<file path="src/rtl/usb_pkg.sv">
// Shared types and constants for the USB full-speed style transmitter:
// FSM states, SYNC pattern, line-state encodings ({D+, D-}) and NRZI helper.
package usb_pkg;

    typedef enum logic [2:0] {
        IDLE,
        SYNC,
        DATA,
        EOP_SE0,
        EOP_J
    } tx_state_t;

    localparam int         DEFAULT_CLKS_PER_BIT = 8;
    localparam logic [7:0] SYNC_BYTE            = 8'h80;

    localparam logic [1:0] LINE_J   = 2'b10;
    localparam logic [1:0] LINE_K   = 2'b01;
    localparam logic [1:0] LINE_SE0 = 2'b00;

    // A 0 flips between J and K, a 1 keeps the present level.
    function automatic logic [1:0] nrziNext(input logic [1:0] line, input logic bitVal);
        if (bitVal) begin
            return line;
        end
        return (line == LINE_J) ? LINE_K : LINE_J;
    endfunction

endpackage

</file>
<file path="src/rtl/usb_tx_if.sv">
// Byte-stream handshake and line/status signals between a packet source
// (master) and the USB transmitter (slave).
interface usb_tx_if;

    logic       tx_start;
    logic [7:0] tx_data;
    logic       tx_data_valid;
    logic       tx_last;
    logic       tx_data_ready;
    logic       dplus_out;
    logic       dminus_out;
    logic       tx_active;
    logic       tx_done;
    logic       tx_error;

    modport master (
        output tx_start, tx_data, tx_data_valid, tx_last,
        input  tx_data_ready, dplus_out, dminus_out, tx_active, tx_done, tx_error
    );

    modport slave (
        input  tx_start, tx_data, tx_data_valid, tx_last,
        output tx_data_ready, dplus_out, dminus_out, tx_active, tx_done, tx_error
    );

endinterface

</file>
<file path="src/rtl/usb_tx_timer.sv">
// Bit-time counter plus bit index for the transmitter; produces the
// bit-end strobe and the byte-boundary strobe (stuff bits never end a byte).
module usb_tx_timer import usb_pkg::*; #(
    parameter int CLKS_PER_BIT = DEFAULT_CLKS_PER_BIT
) (
    input  logic       clk,
    input  logic       rst,
    input  logic       i_run,
    input  logic       i_stuffBit,
    output logic       o_bitEnd,
    output logic       o_byteEnd,
    output logic [2:0] o_bitIdx
);

    localparam int CW = (CLKS_PER_BIT > 1) ? $clog2(CLKS_PER_BIT) : 1;

    logic [CW-1:0] r_cnt;
    logic [2:0]    r_bitIdx;
    logic          w_bitEnd;

    assign w_bitEnd = i_run && (r_cnt == CW'(CLKS_PER_BIT - 1));

    // The index stays put across a stuff bit so the data bit after it resumes in order.
    always_ff @(posedge clk or posedge rst) begin
        if (rst) begin
            r_cnt    <= '0;
            r_bitIdx <= '0;
        end else if (!i_run) begin
            r_cnt    <= '0;
            r_bitIdx <= '0;
        end else if (w_bitEnd) begin
            r_cnt <= '0;
            if (!i_stuffBit) begin
                r_bitIdx <= r_bitIdx + 3'd1;
            end
        end else begin
            r_cnt <= r_cnt + CW'(1);
        end
    end

    assign o_bitEnd  = w_bitEnd;
    assign o_byteEnd = w_bitEnd && !i_stuffBit && (r_bitIdx == 3'd7);
    assign o_bitIdx  = r_bitIdx;

endmodule

</file>
<file path="src/rtl/usb_tx.sv">
// USB packet transmitter: SYNC, LSB-first payload with NRZI and bit stuffing,
// then SE0/SE0/J end-of-packet, driven on registered D+/D- lines.
module usb_tx import usb_pkg::*; #(
    parameter int CLKS_PER_BIT = DEFAULT_CLKS_PER_BIT
) (
    input  logic     clk,
    input  logic     rst,
    usb_tx_if.slave  bus
);

    tx_state_t  r_state;
    tx_state_t  w_nextState;
    logic [1:0] r_line;
    logic [1:0] w_lineNext;
    logic [7:0] r_byte;
    logic       r_last;
    logic       r_stuff;
    logic       r_eopPend;
    logic [2:0] r_ones;
    logic       r_done;
    logic       r_err;

    logic       w_run;
    logic       w_bitEnd;
    logic       w_byteEnd;
    logic [2:0] w_bitIdx;
    logic [2:0] w_nextIdx;
    logic       w_sending;
    logic       w_accept;
    logic [7:0] w_curByte;
    logic [7:0] w_srcByte;
    logic       w_curBit;
    logic       w_stuffDue;
    logic       w_boundary;
    logic       w_endOfData;
    logic       w_load;
    logic       w_underrun;
    logic       w_goEop;

    assign w_run = (r_state != IDLE);

    usb_tx_timer #(.CLKS_PER_BIT(CLKS_PER_BIT)) u_timer (
        .clk        (clk),
        .rst        (rst),
        .i_run      (w_run),
        .i_stuffBit (r_stuff),
        .o_bitEnd   (w_bitEnd),
        .o_byteEnd  (w_byteEnd),
        .o_bitIdx   (w_bitIdx)
    );

    assign w_sending   = (r_state == SYNC) || (r_state == DATA);
    assign w_accept    = (r_state == IDLE) && bus.tx_start && !r_done;
    assign w_curByte   = (r_state == SYNC) ? SYNC_BYTE : r_byte;
    assign w_curBit    = w_curByte[w_bitIdx];
    assign w_stuffDue  = w_sending && w_bitEnd && !r_stuff && w_curBit && (r_ones == 3'd5);
    assign w_boundary  = w_sending && w_byteEnd;
    assign w_endOfData = (r_state == DATA) && r_last;
    assign w_load      = w_boundary && !w_endOfData && bus.tx_data_valid;
    assign w_underrun  = w_boundary && !w_endOfData && !bus.tx_data_valid;
    assign w_goEop     = w_boundary && !w_load;
    assign w_nextIdx   = r_stuff ? w_bitIdx : (w_bitIdx + 3'd1);
    assign w_srcByte   = w_load ? bus.tx_data : w_curByte;

    always_ff @(posedge clk or posedge rst) begin
        if (rst) begin
            r_state <= IDLE;
        end else begin
            r_state <= w_nextState;
        end
    end

    // A stuff bit owed at a byte end delays the move to EOP until it has been sent.
    always_comb begin
        w_nextState = r_state;
        case (r_state)
            IDLE: begin
                if (w_accept) begin
                    w_nextState = SYNC;
                end
            end
            SYNC, DATA: begin
                if (w_bitEnd && r_stuff && r_eopPend) begin
                    w_nextState = EOP_SE0;
                end else if (w_load) begin
                    w_nextState = DATA;
                end else if (w_goEop && !w_stuffDue) begin
                    w_nextState = EOP_SE0;
                end
            end
            EOP_SE0: begin
                if (w_bitEnd && (w_bitIdx == 3'd1)) begin
                    w_nextState = EOP_J;
                end
            end
            EOP_J: begin
                if (w_bitEnd) begin
                    w_nextState = IDLE;
                end
            end
            default: w_nextState = IDLE;
        endcase
    end

    always_comb begin
        w_lineNext = r_line;
        case (r_state)
            IDLE: begin
                if (w_accept) begin
                    w_lineNext = nrziNext(r_line, SYNC_BYTE[0]);
                end
            end
            SYNC, DATA: begin
                if (w_bitEnd) begin
                    if (w_stuffDue) begin
                        w_lineNext = nrziNext(r_line, 1'b0);
                    end else if (w_nextState == EOP_SE0) begin
                        w_lineNext = LINE_SE0;
                    end else begin
                        w_lineNext = nrziNext(r_line, w_srcByte[w_nextIdx]);
                    end
                end
            end
            EOP_SE0: begin
                if (w_nextState == EOP_J) begin
                    w_lineNext = LINE_J;
                end
            end
            default: w_lineNext = r_line;
        endcase
    end

    // The ones-run counts from SYNC onward and clears on any 0, stuffed or real.
    always_ff @(posedge clk or posedge rst) begin
        if (rst) begin
            r_line    <= LINE_J;
            r_byte    <= '0;
            r_last    <= 1'b0;
            r_stuff   <= 1'b0;
            r_eopPend <= 1'b0;
            r_ones    <= '0;
            r_done    <= 1'b0;
            r_err     <= 1'b0;
        end else begin
            r_line <= w_lineNext;
            r_done <= (r_state == EOP_J) && (w_nextState == IDLE);
            if (w_accept) begin
                r_last    <= 1'b0;
                r_stuff   <= 1'b0;
                r_eopPend <= 1'b0;
                r_ones    <= '0;
                r_err     <= 1'b0;
            end else if (w_sending && w_bitEnd) begin
                r_stuff <= w_stuffDue;
                if (r_stuff || !w_curBit) begin
                    r_ones <= '0;
                end else begin
                    r_ones <= r_ones + 3'd1;
                end
                if (w_goEop && w_stuffDue) begin
                    r_eopPend <= 1'b1;
                end
                if (w_underrun) begin
                    r_err <= 1'b1;
                end
            end
            if (w_load) begin
                r_byte <= bus.tx_data;
                r_last <= bus.tx_last;
            end
        end
    end

    assign bus.tx_data_ready = w_load;
    assign bus.dplus_out     = r_line[1];
    assign bus.dminus_out    = r_line[0];
    assign bus.tx_active     = w_run;
    assign bus.tx_done       = r_done;
    assign bus.tx_error      = r_err;

endmodule

</file>
<file path="src/flat_wrapper.sv">
// flat-port wrapper written by rule: the top's interface ports become plain ports
module usb_tx_flat import usb_pkg::*;
#(
    parameter int CLKS_PER_BIT = DEFAULT_CLKS_PER_BIT
)
  (clk, rst, bus_tx_start, bus_tx_data, bus_tx_data_valid, bus_tx_last, bus_tx_data_ready, bus_dplus_out, bus_dminus_out, bus_tx_active, bus_tx_done, bus_tx_error);
  usb_tx_if bus_i ();
  input  logic clk;
  input  logic rst;
  input wire logic [$bits(bus_i.tx_start)-1:0] bus_tx_start;
  input wire logic [$bits(bus_i.tx_data)-1:0] bus_tx_data;
  input wire logic [$bits(bus_i.tx_data_valid)-1:0] bus_tx_data_valid;
  input wire logic [$bits(bus_i.tx_last)-1:0] bus_tx_last;
  output wire logic [$bits(bus_i.tx_data_ready)-1:0] bus_tx_data_ready;
  output wire logic [$bits(bus_i.dplus_out)-1:0] bus_dplus_out;
  output wire logic [$bits(bus_i.dminus_out)-1:0] bus_dminus_out;
  output wire logic [$bits(bus_i.tx_active)-1:0] bus_tx_active;
  output wire logic [$bits(bus_i.tx_done)-1:0] bus_tx_done;
  output wire logic [$bits(bus_i.tx_error)-1:0] bus_tx_error;
  assign bus_i.tx_start = bus_tx_start;
  assign bus_i.tx_data = bus_tx_data;
  assign bus_i.tx_data_valid = bus_tx_data_valid;
  assign bus_i.tx_last = bus_tx_last;
  assign bus_tx_data_ready = bus_i.tx_data_ready;
  assign bus_dplus_out = bus_i.dplus_out;
  assign bus_dminus_out = bus_i.dminus_out;
  assign bus_tx_active = bus_i.tx_active;
  assign bus_tx_done = bus_i.tx_done;
  assign bus_tx_error = bus_i.tx_error;
  usb_tx #(.CLKS_PER_BIT(CLKS_PER_BIT)) u_core (.clk(clk), .rst(rst), .bus(bus_i));
endmodule
</file>
<file path="config.mk">
export PLATFORM = asap7
export DESIGN_NAME = usb_tx_flat
export DESIGN_NICKNAME = d
export VERILOG_FILES = /design/src/rtl/usb_pkg.sv /design/src/rtl/usb_tx_if.sv /design/src/rtl/usb_tx_timer.sv /design/src/rtl/usb_tx.sv /design/src/flat_wrapper.sv
export SDC_FILE = /design/constraint.sdc
export NUM_CORES = 1
export LEC_CHECK = 0
export ABC_AREA = 1
export BUFFER_PORTS_ARGS = -buffer_cell BUFx2_ASAP7_75t_R
export CAP_MARGIN = 20
export CORE_ASPECT_RATIO = 1.25
export CORE_MARGIN = 3
export CORE_UTILIZATION = 50
export CORNER = TC
export CTS_CLUSTER_DIAMETER = 30
export DETAILED_ROUTE_END_ITERATION = 16
export GPL_TIMING_DRIVEN = 0
export PLACE_DENSITY = 0.78
export SYNTH_ARGS = -nofsm -noshare
export SYNTH_HDL_FRONTEND = slang
export SYNTH_SLANG_ARGS = --single-unit
</file>
<file path="constraint.sdc">
# times in ps, capacitances in fF
create_clock -name clk -period 525 [get_ports clk]
set_input_delay 26.25 -clock clk [delete_from_list [all_inputs] [get_ports clk]]
set_output_delay 26.25 -clock clk [all_outputs]
set_load 10 [all_outputs]
</file>
# == After elaboration in Yosys (flattened, before gate mapping) ==
# Cells that the tools add are included.
# W data, S select, Z words.
# totals
register_bits,27
in_bits,13
# classes
n_addsub,3
order_cmp,2
eq_ne,16
mux,44
reduce_logical,42
# ops
op,n
$mux W3,14
$logic_and A1 B1 Y1,21
$mux W1,17
$mux W8,2
$eq A3 B3 Y1 const B,5
$mux W2,7
$pmux W3 S4,1
$add A3 B1 Y3 const B,3
$eq A3 B2 Y1 const B,3
$lt A3 B4 Y1 const B,2
$reduce_bool A2 Y1,4
$logic_not A1 Y1,7
$bmux W1 S3,2
$eq A3 B1 Y1 const B,2
$logic_not A3 Y1,2
$ne A2 B1 Y1 const B,3
$pmux W2 S3,1
$reduce_bool A3 Y1,2
$ne A5 B3 Y1 const B,1
$reduce_and A5 Y1,1
$reduce_and A2 Y1,2
$eq A2 B2 Y1 const B,1
$logic_or A1 B1 Y1,2
$ne A2 B2 Y1 const B,1
$reduce_or A2 Y1,1

# == Logic depth before layout (Yosys ltp) ==
# Gate-level depths: netlist of the first run.
# depth
ltp_word,24
mapped_depth,16
depth_no_buf,14

# == Modules after synthesis ==
# Synthesis of the first run repeated with hierarchy kept, for this count alone.
# hier_totals
cells_unflattened,286
hier_area_um2,34.176
# modules_own_cells
mod,n_inst,cells_per_inst,area_per_inst_um2,seq_area_each_um2
usb_tx,1,244,28.431,7.961
usb_tx_timer,1,42,5.745,2.274

# == Worst setup path before layout of the first run ==
# Ideal clock, no wire load.
# synth_timing
path_kind,reg2reg
startpoint,reg u_core.r_state[1]
endpoint,reg u_core.r_line[1]
setup_ps,22.8
arrival_time_ps,370.6
t_required_ps,502.2
setup_slack_ps,131.6
path_stages_with_launch,15
n_path_buf,1
cell_sequence,DFFASRHQNx1 -> INVx1 -> NAND3x1 -> NAND2x2 -> NAND3x2 -> NOR3x2 -> BUFx12f -> AND2x2 -> OAI21x1 -> NAND2x1 -> OAI21x1 -> NOR2x1 -> AOI21x1 -> OAI21x1 -> NAND2x2
# synth_via
elab_chain_len,19
word_cells_on_any_way,59
# synth_lines
element,line,text
"start, declared",usb_tx.sv:11,tx_state_t r_state;
"start signal, assigned",usb_tx.sv:69,r_state <= w_nextState;
branches (longest 19 deep; another with $mux W8),n/a,
"end signal, assigned",usb_tx.sv:145,r_line <= w_lineNext;
"end, declared",usb_tx.sv:13,logic [1:0] r_line;
# Parallel ways; which one is timed is not known. The select of a mux whose other input is x is not followed.
# A chain may end at the register's enable or synchronous reset.

# == Worst setup path after layout of the first run ==
# layout_timing
startpoint,reg u_core.r_state[1]
endpoint,out bus_tx_data_ready
# layout_via
elab_chain_len,7
word_cells_on_any_way,12
# layout_lines
element,line,text
$reduce_bool A3 Y1,usb_tx.sv:40,assign w_run = (r_state != IDLE);
$logic_and A1 B1 Y1,usb_tx_timer.sv:21,assign w_bitEnd = i_run && (r_cnt == CW'(CLKS_PER_BIT - 1));
$logic_and A1 B1 Y1 (2 in series),usb_tx_timer.sv:42,assign o_byteEnd = w_bitEnd && !i_stuffBit && (r_bitIdx == 3'd7);
$logic_and A1 B1 Y1,usb_tx.sv:57,assign w_boundary = w_sending && w_byteEnd;
$logic_and A1 B1 Y1 * (2 in series),usb_tx.sv:59,assign w_load = w_boundary && !w_endOfData && bus.tx_data_valid;
"end, declared",flat_wrapper.sv:14,output wire logic [$bits(bus_i.tx_data_ready)-1:0] bus_tx_data_ready;
# Mark *: on every way between the ends. The rest lies on a longest branch, timed or not.

==> metrics.yaml, run 1 <==
worst_hold_path:
  holdPathStages: 3
  min_from: "bus_tx_last"
  min_path_type: "input pin to flop"
clock_tree:
  clk_latency_ps: 53
  cts_tree: "done"
  cts_buffer_depth: 2
  cts_setup_buffers: 0
  cts_root_buffer: "BUFx2"
  numClockSinks: 27
  clkTransAtPathRegs_ps: 48
  htree_levels: 1
  numCtsBuffers: 3
worst_setup_path:
  path_class: "flop to output port"
  reg2reg_depth: 14
  cpPeakStageDelay_ps: 95
  cpMostUsedCell: "BUFx2"
  critPathLaunch: "u_core.r_state[1]"
  critPathMaxFanout: 10
  r2r-start: "u_core.r_state[1]"
  path_cells: "INVx1, NAND3x1, NAND2x2, NAND3x2, NOR3x2, BUFx12f, BUFx2, BUFx2"
  crit_slowest_cell: "DFFASRHQNx1"
  critPathRequiredTime_ps: 499
  worstPathArrival_ps: 416
  endpoint_kind: "output port"
  worstSetupStartpointType: "flop"
floorplan:
  io_pins: 19
  dieArea_um2: 193.8
  core_um2: 58.76
  initial_core_util_pct: 53.13
  die_w_um: 13.07
  die_h_um: 14.83
  rows: 31
timing:
  rsz0062_at_grt: "false"
  timing.hold.ws_ps: 3.944
  setup_viol: 0
  skew_ps: 5.796
  finalSetupTns_ps: 0
  slew_violations: 0
  fmax_ghz: 2.260
  worstMarginPinSlew_ps: 224.9
  hold_violations: 0
  relSlewSlack_pct: 29.71
  min_period_ps: 442.5
  min_period_over_period_pct: 84.28
synth:
  ys_seq_elements: 27
  synth.avg_cell_area_um2: 0.1219
  syn-cell-area_um2: 31.22
  syn_inst: 256
  ys_seq_area_share_pct: 32.79
  synth.distinct_cells: 29
  ys.flop_type: "DFFASRHQNx1"
  async_reset_ff_share_pct: 100.0
  yosys_warnings: 1
placed_design:
  port_buffers: 18
  hpwl_um: 454.9
  place_inst: 362
  placed_area_um2: 35.47
  place_congestion: 0.5053
finish:
  areaGrowthSynthToFinish_pct: 17.33
  fin_cells: 376
  fin_nets: 328
  diodes: 0
  final_util_pct: 62.33
  final_area_um2: 36.63
  layout_common_cells: "INVx1, NAND2x1, BUFx2"
  nFillCells: 327
  layout_commonest_cell: "INVx1"
  drive_above_1_share_pct: 23.25
outcome:
  status: "finished, final reports clean"
global_route:
  grt_pass1_wl_um: 941
  overflow: 0
  grt_max_degree: 28
  grt_pass1_vias: 2126
  grtUsageTotal_pct: 3.668
route:
  vias: 2090
  ant_nets: 0
  drcViolationCount: 0
  wire_per_inst_um: 1.489
  vias_per_cell: 5.559
  drt_iter0_drc: 37
  dr.max_layer_used: "M5"
  dr.pass1.iters: 3
  wirelength_um: 560
  dr_wl_m3_um: 287
  wl_m4_um: 60
  drt-m2-wl_um: 195
pwr:
  vdd_drop_max_mv: 1.199
  powerDensity_nw_per_um2: 2424
  power_leakage_uw: 0.03016
run:
  cap_violations: 0
[worst max-delay path: cells and delay by family, from the launching register on]
family	cells	cell delay (ps)
buf+inv	4	141
simple gates	4	118
flops	1	95
[per-layer routing]
metal  up-vias  GRT usage (%)
M1         883              -
M3          73          7.700
M4          13          1.958
M6           0              0
M2        1121          7.049
M7           -              0
M5           0          1.033
[cells in the mapped netlist, types with 2 or more instances]
master / count / area [um2]
DFFASRHQNx1: 27 / 10.24
AO22x1: 3 / 0.3937
NOR2x2: 4 / 0.5832
NAND3x2: 2 / 0.5832
AO21x1: 11 / 0.9623
AND2x2: 11 / 0.9623
NOR2x1: 31 / 2.712
NAND2x1: 34 / 2.974
AND3x1: 10 / 0.8748
BUFx2: 2 / 0.1458
OAI21x1: 24 / 2.799
INVx2: 2 / 0.1166
AO32x1: 2 / 0.2333
NAND2x2: 3 / 0.4374
INVx1: 50 / 2.187
XOR2x2: 2 / 0.3208
BUFx3: 2 / 0.1750
OA21x2: 6 / 0.6124
AOI21x1: 19 / 2.216
NAND3x1: 2 / 0.3208
[report_power, final]
part	total, uW	internal [uW]	switching, uW
logic	12.6	5.17	7.42
registers	43.6	42.7	0.870
clock network	32.6	13.9	18.6
total	88.8	61.8	26.9
[layout make-up]
type	instances	area [um2]	area share, %
clock buffers	4	0.4228	1.154
multi-input cells	168	17.70	48.33
flip-flops and latches	27	10.24	27.95
inverters	53	2.391	6.529
tie cells	27	1.181	3.225
plain buffers	7	0.8456	2.309
well taps	62	1.808	4.936
repair buffers	28	2.041	5.573
[worst paths after layout]
path	endpoint	slack [ps]
max	bus_tx_data_ready	83
max reg2reg	u_core.r_line[1]	99
max in group asynchronous	u_core.r_line[1]	416
min in group asynchronous	u_core.bus.tx_error	22
min	u_core.r_last	4
min reg2reg	u_core.r_line[0]	54
[through the flow]
stage | setup slack [ps] | power, uW
final | 82.55 | 88.76
after global routing | 67.54 | 92.17
after CTS | 83.48 | 89.18
after detailed placement | 103.9 | 56.45
after global placement | 108.5 | 56.31
after floorplan | 131.6 | 53.95
[cell families after synthesis]
kind of cell	count (synthesis)	share of synthesized area, %
buffers and inverters	60	10.37
AO/OA/AOI/OAI	67	23.96
AND/OR/NAND/NOR	98	31.20
other	1	0.1401
flip-flops	27	32.79
XOR/XNOR	3	1.541
[sequential cells by signal, summed over array words and instances, names as in the netlist, 2 cells and up]
| signal | flops |
|---|---|
| u_core.r_byte | 8 |
| u_core.r_line | 2 |
| u_core.r_ones | 3 |
| u_core.r_state | 3 |
| u_core.u_timer.o_bitIdx | 3 |
| u_core.u_timer.r_cnt | 3 |
[repair_timing]
item	4_1_cts	5_1_grt
hold endpoints to repair	6	3
resized for setup	0	0
hold buffers	7	3
Power figures use the tool's default switching activity.
==> run 2: changes to the inputs <==
- clock period: 525 -> 455 ps (I/O delays scaled with it)
==> metrics.yaml, run 2 (synthesis results as in run 1) <==
pwr:
  internal_power_uw: 71.74
  p_seq_share_pct: 48.8
  vdd_drop_max_mv: 1.392
  power_leakage_uw: 0.03043
  powerDensity_nw_per_um2: 2791
  switching_share_pct: 30.36
  clkPwrFrac_pct: 36.5
  p_switching_uw: 31.28
  p_comb_share_pct: 14.7
worst_setup_path:
  crit_slowest_cell: "DFFASRHQNx1"
  path_class: "flop to output port"
  rrSetupSlack_ps: 27
  path_cells: "INVx1, NAND3x1, NAND2x2, NAND3x2, NOR3x2, BUFx12f, BUFx2, BUFx2"
  worstPathArrival_ps: 419
  endpoint_kind: "output port"
  critPathMaxFanout: 10
  cpMostUsedCell: "BUFx2"
  cpPeakStageDelay_ps: 95
  critPathRequiredTime_ps: 432
  worstSetupStartpointType: "flop"
global_route:
  grt_pass1_vias: 2148
  grt_pass1_wl_um: 949
  overflow: 0
  grtUsageTotal_pct: 3.700
  top_usage_layer: "M3"
  grt.m3_usage_pct: 7.806
  grt_use_m2_pct: 7.104
  gr-usage-m4_pct: 1.937
  grt_max_degree: 28
finish:
  fin_nets: 332
  areaGrowthSynthToFinish_pct: 18.26
  layout_commonest_cell: "INVx1"
  diodes: 0
  regMostFlops: "u_core.r_byte"
  layout_common_cells: "INVx1, BUFx2, NAND2x1"
  final_area_um2: 36.92
  largest_reg_flops: 8
  drive_above_1_share_pct: 24.21
clock_tree:
  clkTransAtPathRegs_ps: 49
  numClockSinks: 27
  post_cts_resized: 0
  htree_levels: 1
  cts_setup_buffers: 0
  cts_tree: "done"
  clk_latency_ps: 54
  hold_buffers: 13
  cts_root_buffer: "BUFx2"
  numCtsBuffers: 3
  cts_buffer_depth: 2
placed_design:
  placed_area_um2: 35.47
  port_buffers: 18
  place_congestion: 0.5053
  hpwl_um: 454.9
route:
  dr_wl_m3_um: 293
  wirelength_um: 565
  vias: 2101
  vias_per_cell: 5.529
  ant_nets: 0
  drt-m2-wl_um: 195
  wl_m4_um: 60
  wire_per_inst_um: 1.487
  drcViolationCount: 0
  drt_iter0_drc: 25
  dr.pass1.iters: 2
floorplan:
  io_pins: 19
  initial_core_util_pct: 53.13
  dieArea_um2: 193.8
  die_h_um: 14.83
  die_w_um: 13.07
  core_um2: 58.76
  rows: 31
timing:
  relSlewSlack_pct: 29.49
  fmax_ghz: 2.265
  worstMarginPinSlew_ps: 225.6
  skew_ps: 6.781
  finalSetupTns_ps: 0
  slew_violations: 0
  hold_violations: 0
  min_period_ps: 441.5
  min_period_over_period_pct: 97.02
  rsz0062_at_grt: "false"
  setup_viol: 0
outcome:
  status: "finished, final reports clean"
worst_hold_path:
  min_path_type: "input pin to flop"
run:
  cap_violations: 0
[run 2: final timing paths]
path / start / end / depth (start not counted)
setup / recovery: u_core.r_state[1] / bus_tx_data_ready / 8
hold / removal: bus_tx_data[6] / u_core.r_byte[6] / 4
setup reg to reg: u_core.r_state[1] / u_core.r_line[1] / 14
hold reg to reg: u_core.r_line[0] / u_core.r_line[0] / 1
max in group asynchronous: rst / u_core.r_line[1] / 2
min in group asynchronous: rst / u_core.bus.tx_error / 2
[run 2: power by group through the flow]
stage                     clock network (uW)  registers, uW  logic (uW)
final                                   37.6           50.3        15.1
after global routing                    40.5           50.4        16.1
after CTS                               38.6           50.3        14.9
after detailed placement                   0           52.2        13.0
after global placement                     0           52.1        12.8
after floorplan                            0           52.0        10.2
[run 2: stage by stage]
step                cells  worst slack (ps)  utilization (%)  hold slack (ps)  total power [uW]
finish                380             13.55            62.83            8.240             103.1
global route          380             1.238            62.83            6.003             107.0
CTS                   379             16.98            62.70            1.107             103.7
detailed placement    362             33.90            60.37            47.87             65.14
global placement      362             38.55            60.37            47.45             64.97
floorplan             282             61.62                -            30.65             62.25
[run 2: routing by layer]
metal	share of wire [%]	up-vias
M7	0	-
M6	0	0
M5	2.8	0
M4	11	13
M3	52	75
M2	35	1122
M1	-	891
[run 2: area by class of cell]
type	count	area, um2
tie	27	1.181
sequential	27	10.24
clock buffer	4	0.4228
fill	319	21.84
multi-input combinational	168	17.70
buffer	7	0.8456
tap	62	1.808
timing repair buffer	32	2.333
inverter	53	2.391
[run 2: critical path: cells and delay by family, from the launching register on]
family                 cells  cell delay [ps]
buffers and inverters      4              142
and+or+nand+nor            4              118
DFF                        1               95
==> run 3: changes to the inputs <==
- CELL_PAD_IN_SITES_DETAIL_PLACEMENT: default -> 1
- CELL_PAD_IN_SITES_GLOBAL_PLACEMENT: default -> 1
- CORE_UTILIZATION: 50 -> 48
- PLACE_DENSITY: 0.78 -> 0.9
==> metrics.yaml, run 3 (synthesis results as in run 1) <==
outcome:
  status: "finished, final reports clean"
floorplan:
  core_um2: 62.05
  rows: 32
  die_h_um: 15.02
  die_w_um: 13.21
  dieArea_um2: 198.4
  initial_core_util_pct: 50.31
  io_pins: 19
timing:
  fmax_ghz: 2.345
  slew_violations: 0
  timing.hold.ws_ps: 4.906
  setup_viol: 0
  worstMarginPinSlew_ps: 240.9
  min_period_over_period_pct: 93.72
  finalSetupTns_ps: 0
  relSlewSlack_pct: 24.73
  rsz0062_at_grt: "false"
  skew_ps: 6.395
  layout_setup_ws_ps: 28.58
  hold_violations: 0
  min_period_ps: 426.4
global_route:
  grt_max_degree: 28
  grt_pass1_wl_um: 1155
  overflow: 0
  grtUsageTotal_pct: 4.436
  grt_pass1_vias: 2280
pwr:
  powerDensity_nw_per_um2: 2612
  power_leakage_uw: 0.03039
  vdd_drop_max_mv: 0.9148
route:
  vias: 2311
  wirelength_um: 727
  vias_per_cell: 6.082
  ant_nets: 0
  dr.pass1.iters: 4
  drcViolationCount: 0
  wire_per_inst_um: 1.913
  drt_iter0_drc: 48
clock_tree:
  post_cts_resized: 0
  clk_latency_ps: 53
  numCtsBuffers: 3
  cts_tree: "done"
  clkTransAtPathRegs_ps: 47
  cts_buffer_depth: 2
  numClockSinks: 27
  cts_root_buffer: "BUFx2"
  htree_levels: 1
worst_setup_path:
  worstPathArrival_ps: 404
  cp_num_cells: 8
  critPathMaxFanout: 10
  crit_slowest_cell: "DFFASRHQNx1"
  cpPeakStageDelay_ps: 80
  r2r-end: "u_core.r_line[1]"
  cp_num_buf_inv: 3
  path_cells: "NOR2x1, NAND2x1, NOR2x2, NAND3x2, NOR3x2, BUFx12f, BUFx2, BUFx2"
  r2r-start: "u_core.u_timer.r_cnt[0]"
  critPathRequiredTime_ps: 432
  path_delay_family: "simple AND/OR/NAND/NOR gates"
  worstSetupStartpointType: "flop"
  reg2reg_depth: 14
  rrSetupSlack_ps: 43
  endpoint_kind: "output port"
  cpMostUsedCell: "BUFx2"
  path_class: "flop to output port"
worst_hold_path:
  holdPathStages: 3
  hold_end: "u_core.r_byte[2]"
  min_path_type: "input pin to flop"
  min_from: "bus_tx_data[2]"
finish:
  nFillCells: 485
  layout_common_cells: "INVx1, BUFx2, NAND2x1"
  final_area_um2: 36.77
  fin_cells: 380
  drive_above_1_share_pct: 23.73
  regMostFlops: "u_core.r_byte"
  areaGrowthSynthToFinish_pct: 17.79
  largest_reg_flops: 8
  fin_nets: 330
  diodes: 0
  layout_commonest_cell: "INVx1"
placed_design:
  hpwl_um: 531.4
  place_congestion: 0.5086
  place_inst: 364
  placed_area_um2: 35.53
  place_ws_ps: 34.92
  port_buffers: 18
run:
  cap_violations: 0
[run 3: cell types whose count changed in the layout (fill, tap and decap cells not counted)]
cell	delta
BUFx2	-2
BUFx10	-1
BUFx6f	+1
[run 3: timing repair]
| action | 4_1_cts | 5_1_grt |
|---|---|---|
| hold buffers | 11 | 0 |
| endpoints found under the setup margin | 0 | 1 |
| setup buffers | 0 | 1 |
| hold endpoints to repair | 6 | 0 |
[run 3: layer usage]
layer / vias up / global-route usage [%] / wire length (um)
M1: 887 / - / -
M2: 1313 / 8.155 / 238
M3: 97 / 10.40 / 411
M4: 14 / 1.805 / 66
M5: 0 / 0.8225 / 11
M6: 0 / 0 / 0
M7: - / 0 / 0
[run 3: how the worst max path moves through the flow]
stage | end | startpoint
after floorplan | u_core.r_line[1] | u_core.r_state[1]
after global placement | u_core.r_line[1] | u_core.r_state[1]
after detailed placement | u_core.r_line[1] | u_core.r_state[1]
after CTS | bus_tx_data_ready | u_core.r_state[1]
after global routing | bus_tx_data_ready | u_core.u_timer.r_cnt[0]
final | bus_tx_data_ready | u_core.u_timer.r_cnt[0]
[run 3: where the power goes]
part           switching, uW  internal (uW)  total [uW]
sequential              1.13           49.3        50.4
clock                   21.2           9.02        30.3
combinational           9.24           6.08        15.3
total                   31.6           64.4        96.0
[run 3: worst min-delay path: stages]
cell and delay [ps]:
BUFx2 15, AND2x2 20, AO21x1 19
[run 3: per-stage QoR]
step / total power (uW) / utilization (%)
after detailed placement: 65.37 / 57.26
after floorplan: 62.25 / -
after CTS: 95.76 / 59.02
after global routing: 99.26 / 59.26
after global placement: 65.04 / 57.26
final: 96.03 / 59.26
[run 3: area by class of cell]
class                      count  area (um2)  share of cell area [%]
inverter                      53       2.391                   6.503
tie                           27       1.181                   3.212
timing repair buffer          30       2.260                   6.146
tap                           64       1.866                   5.075
multi-input combinational    168       17.70                   48.14
clock buffer                   4      0.2916                  0.7930
buffer                         7      0.8456                   2.300
sequential                    27       10.24                   27.84
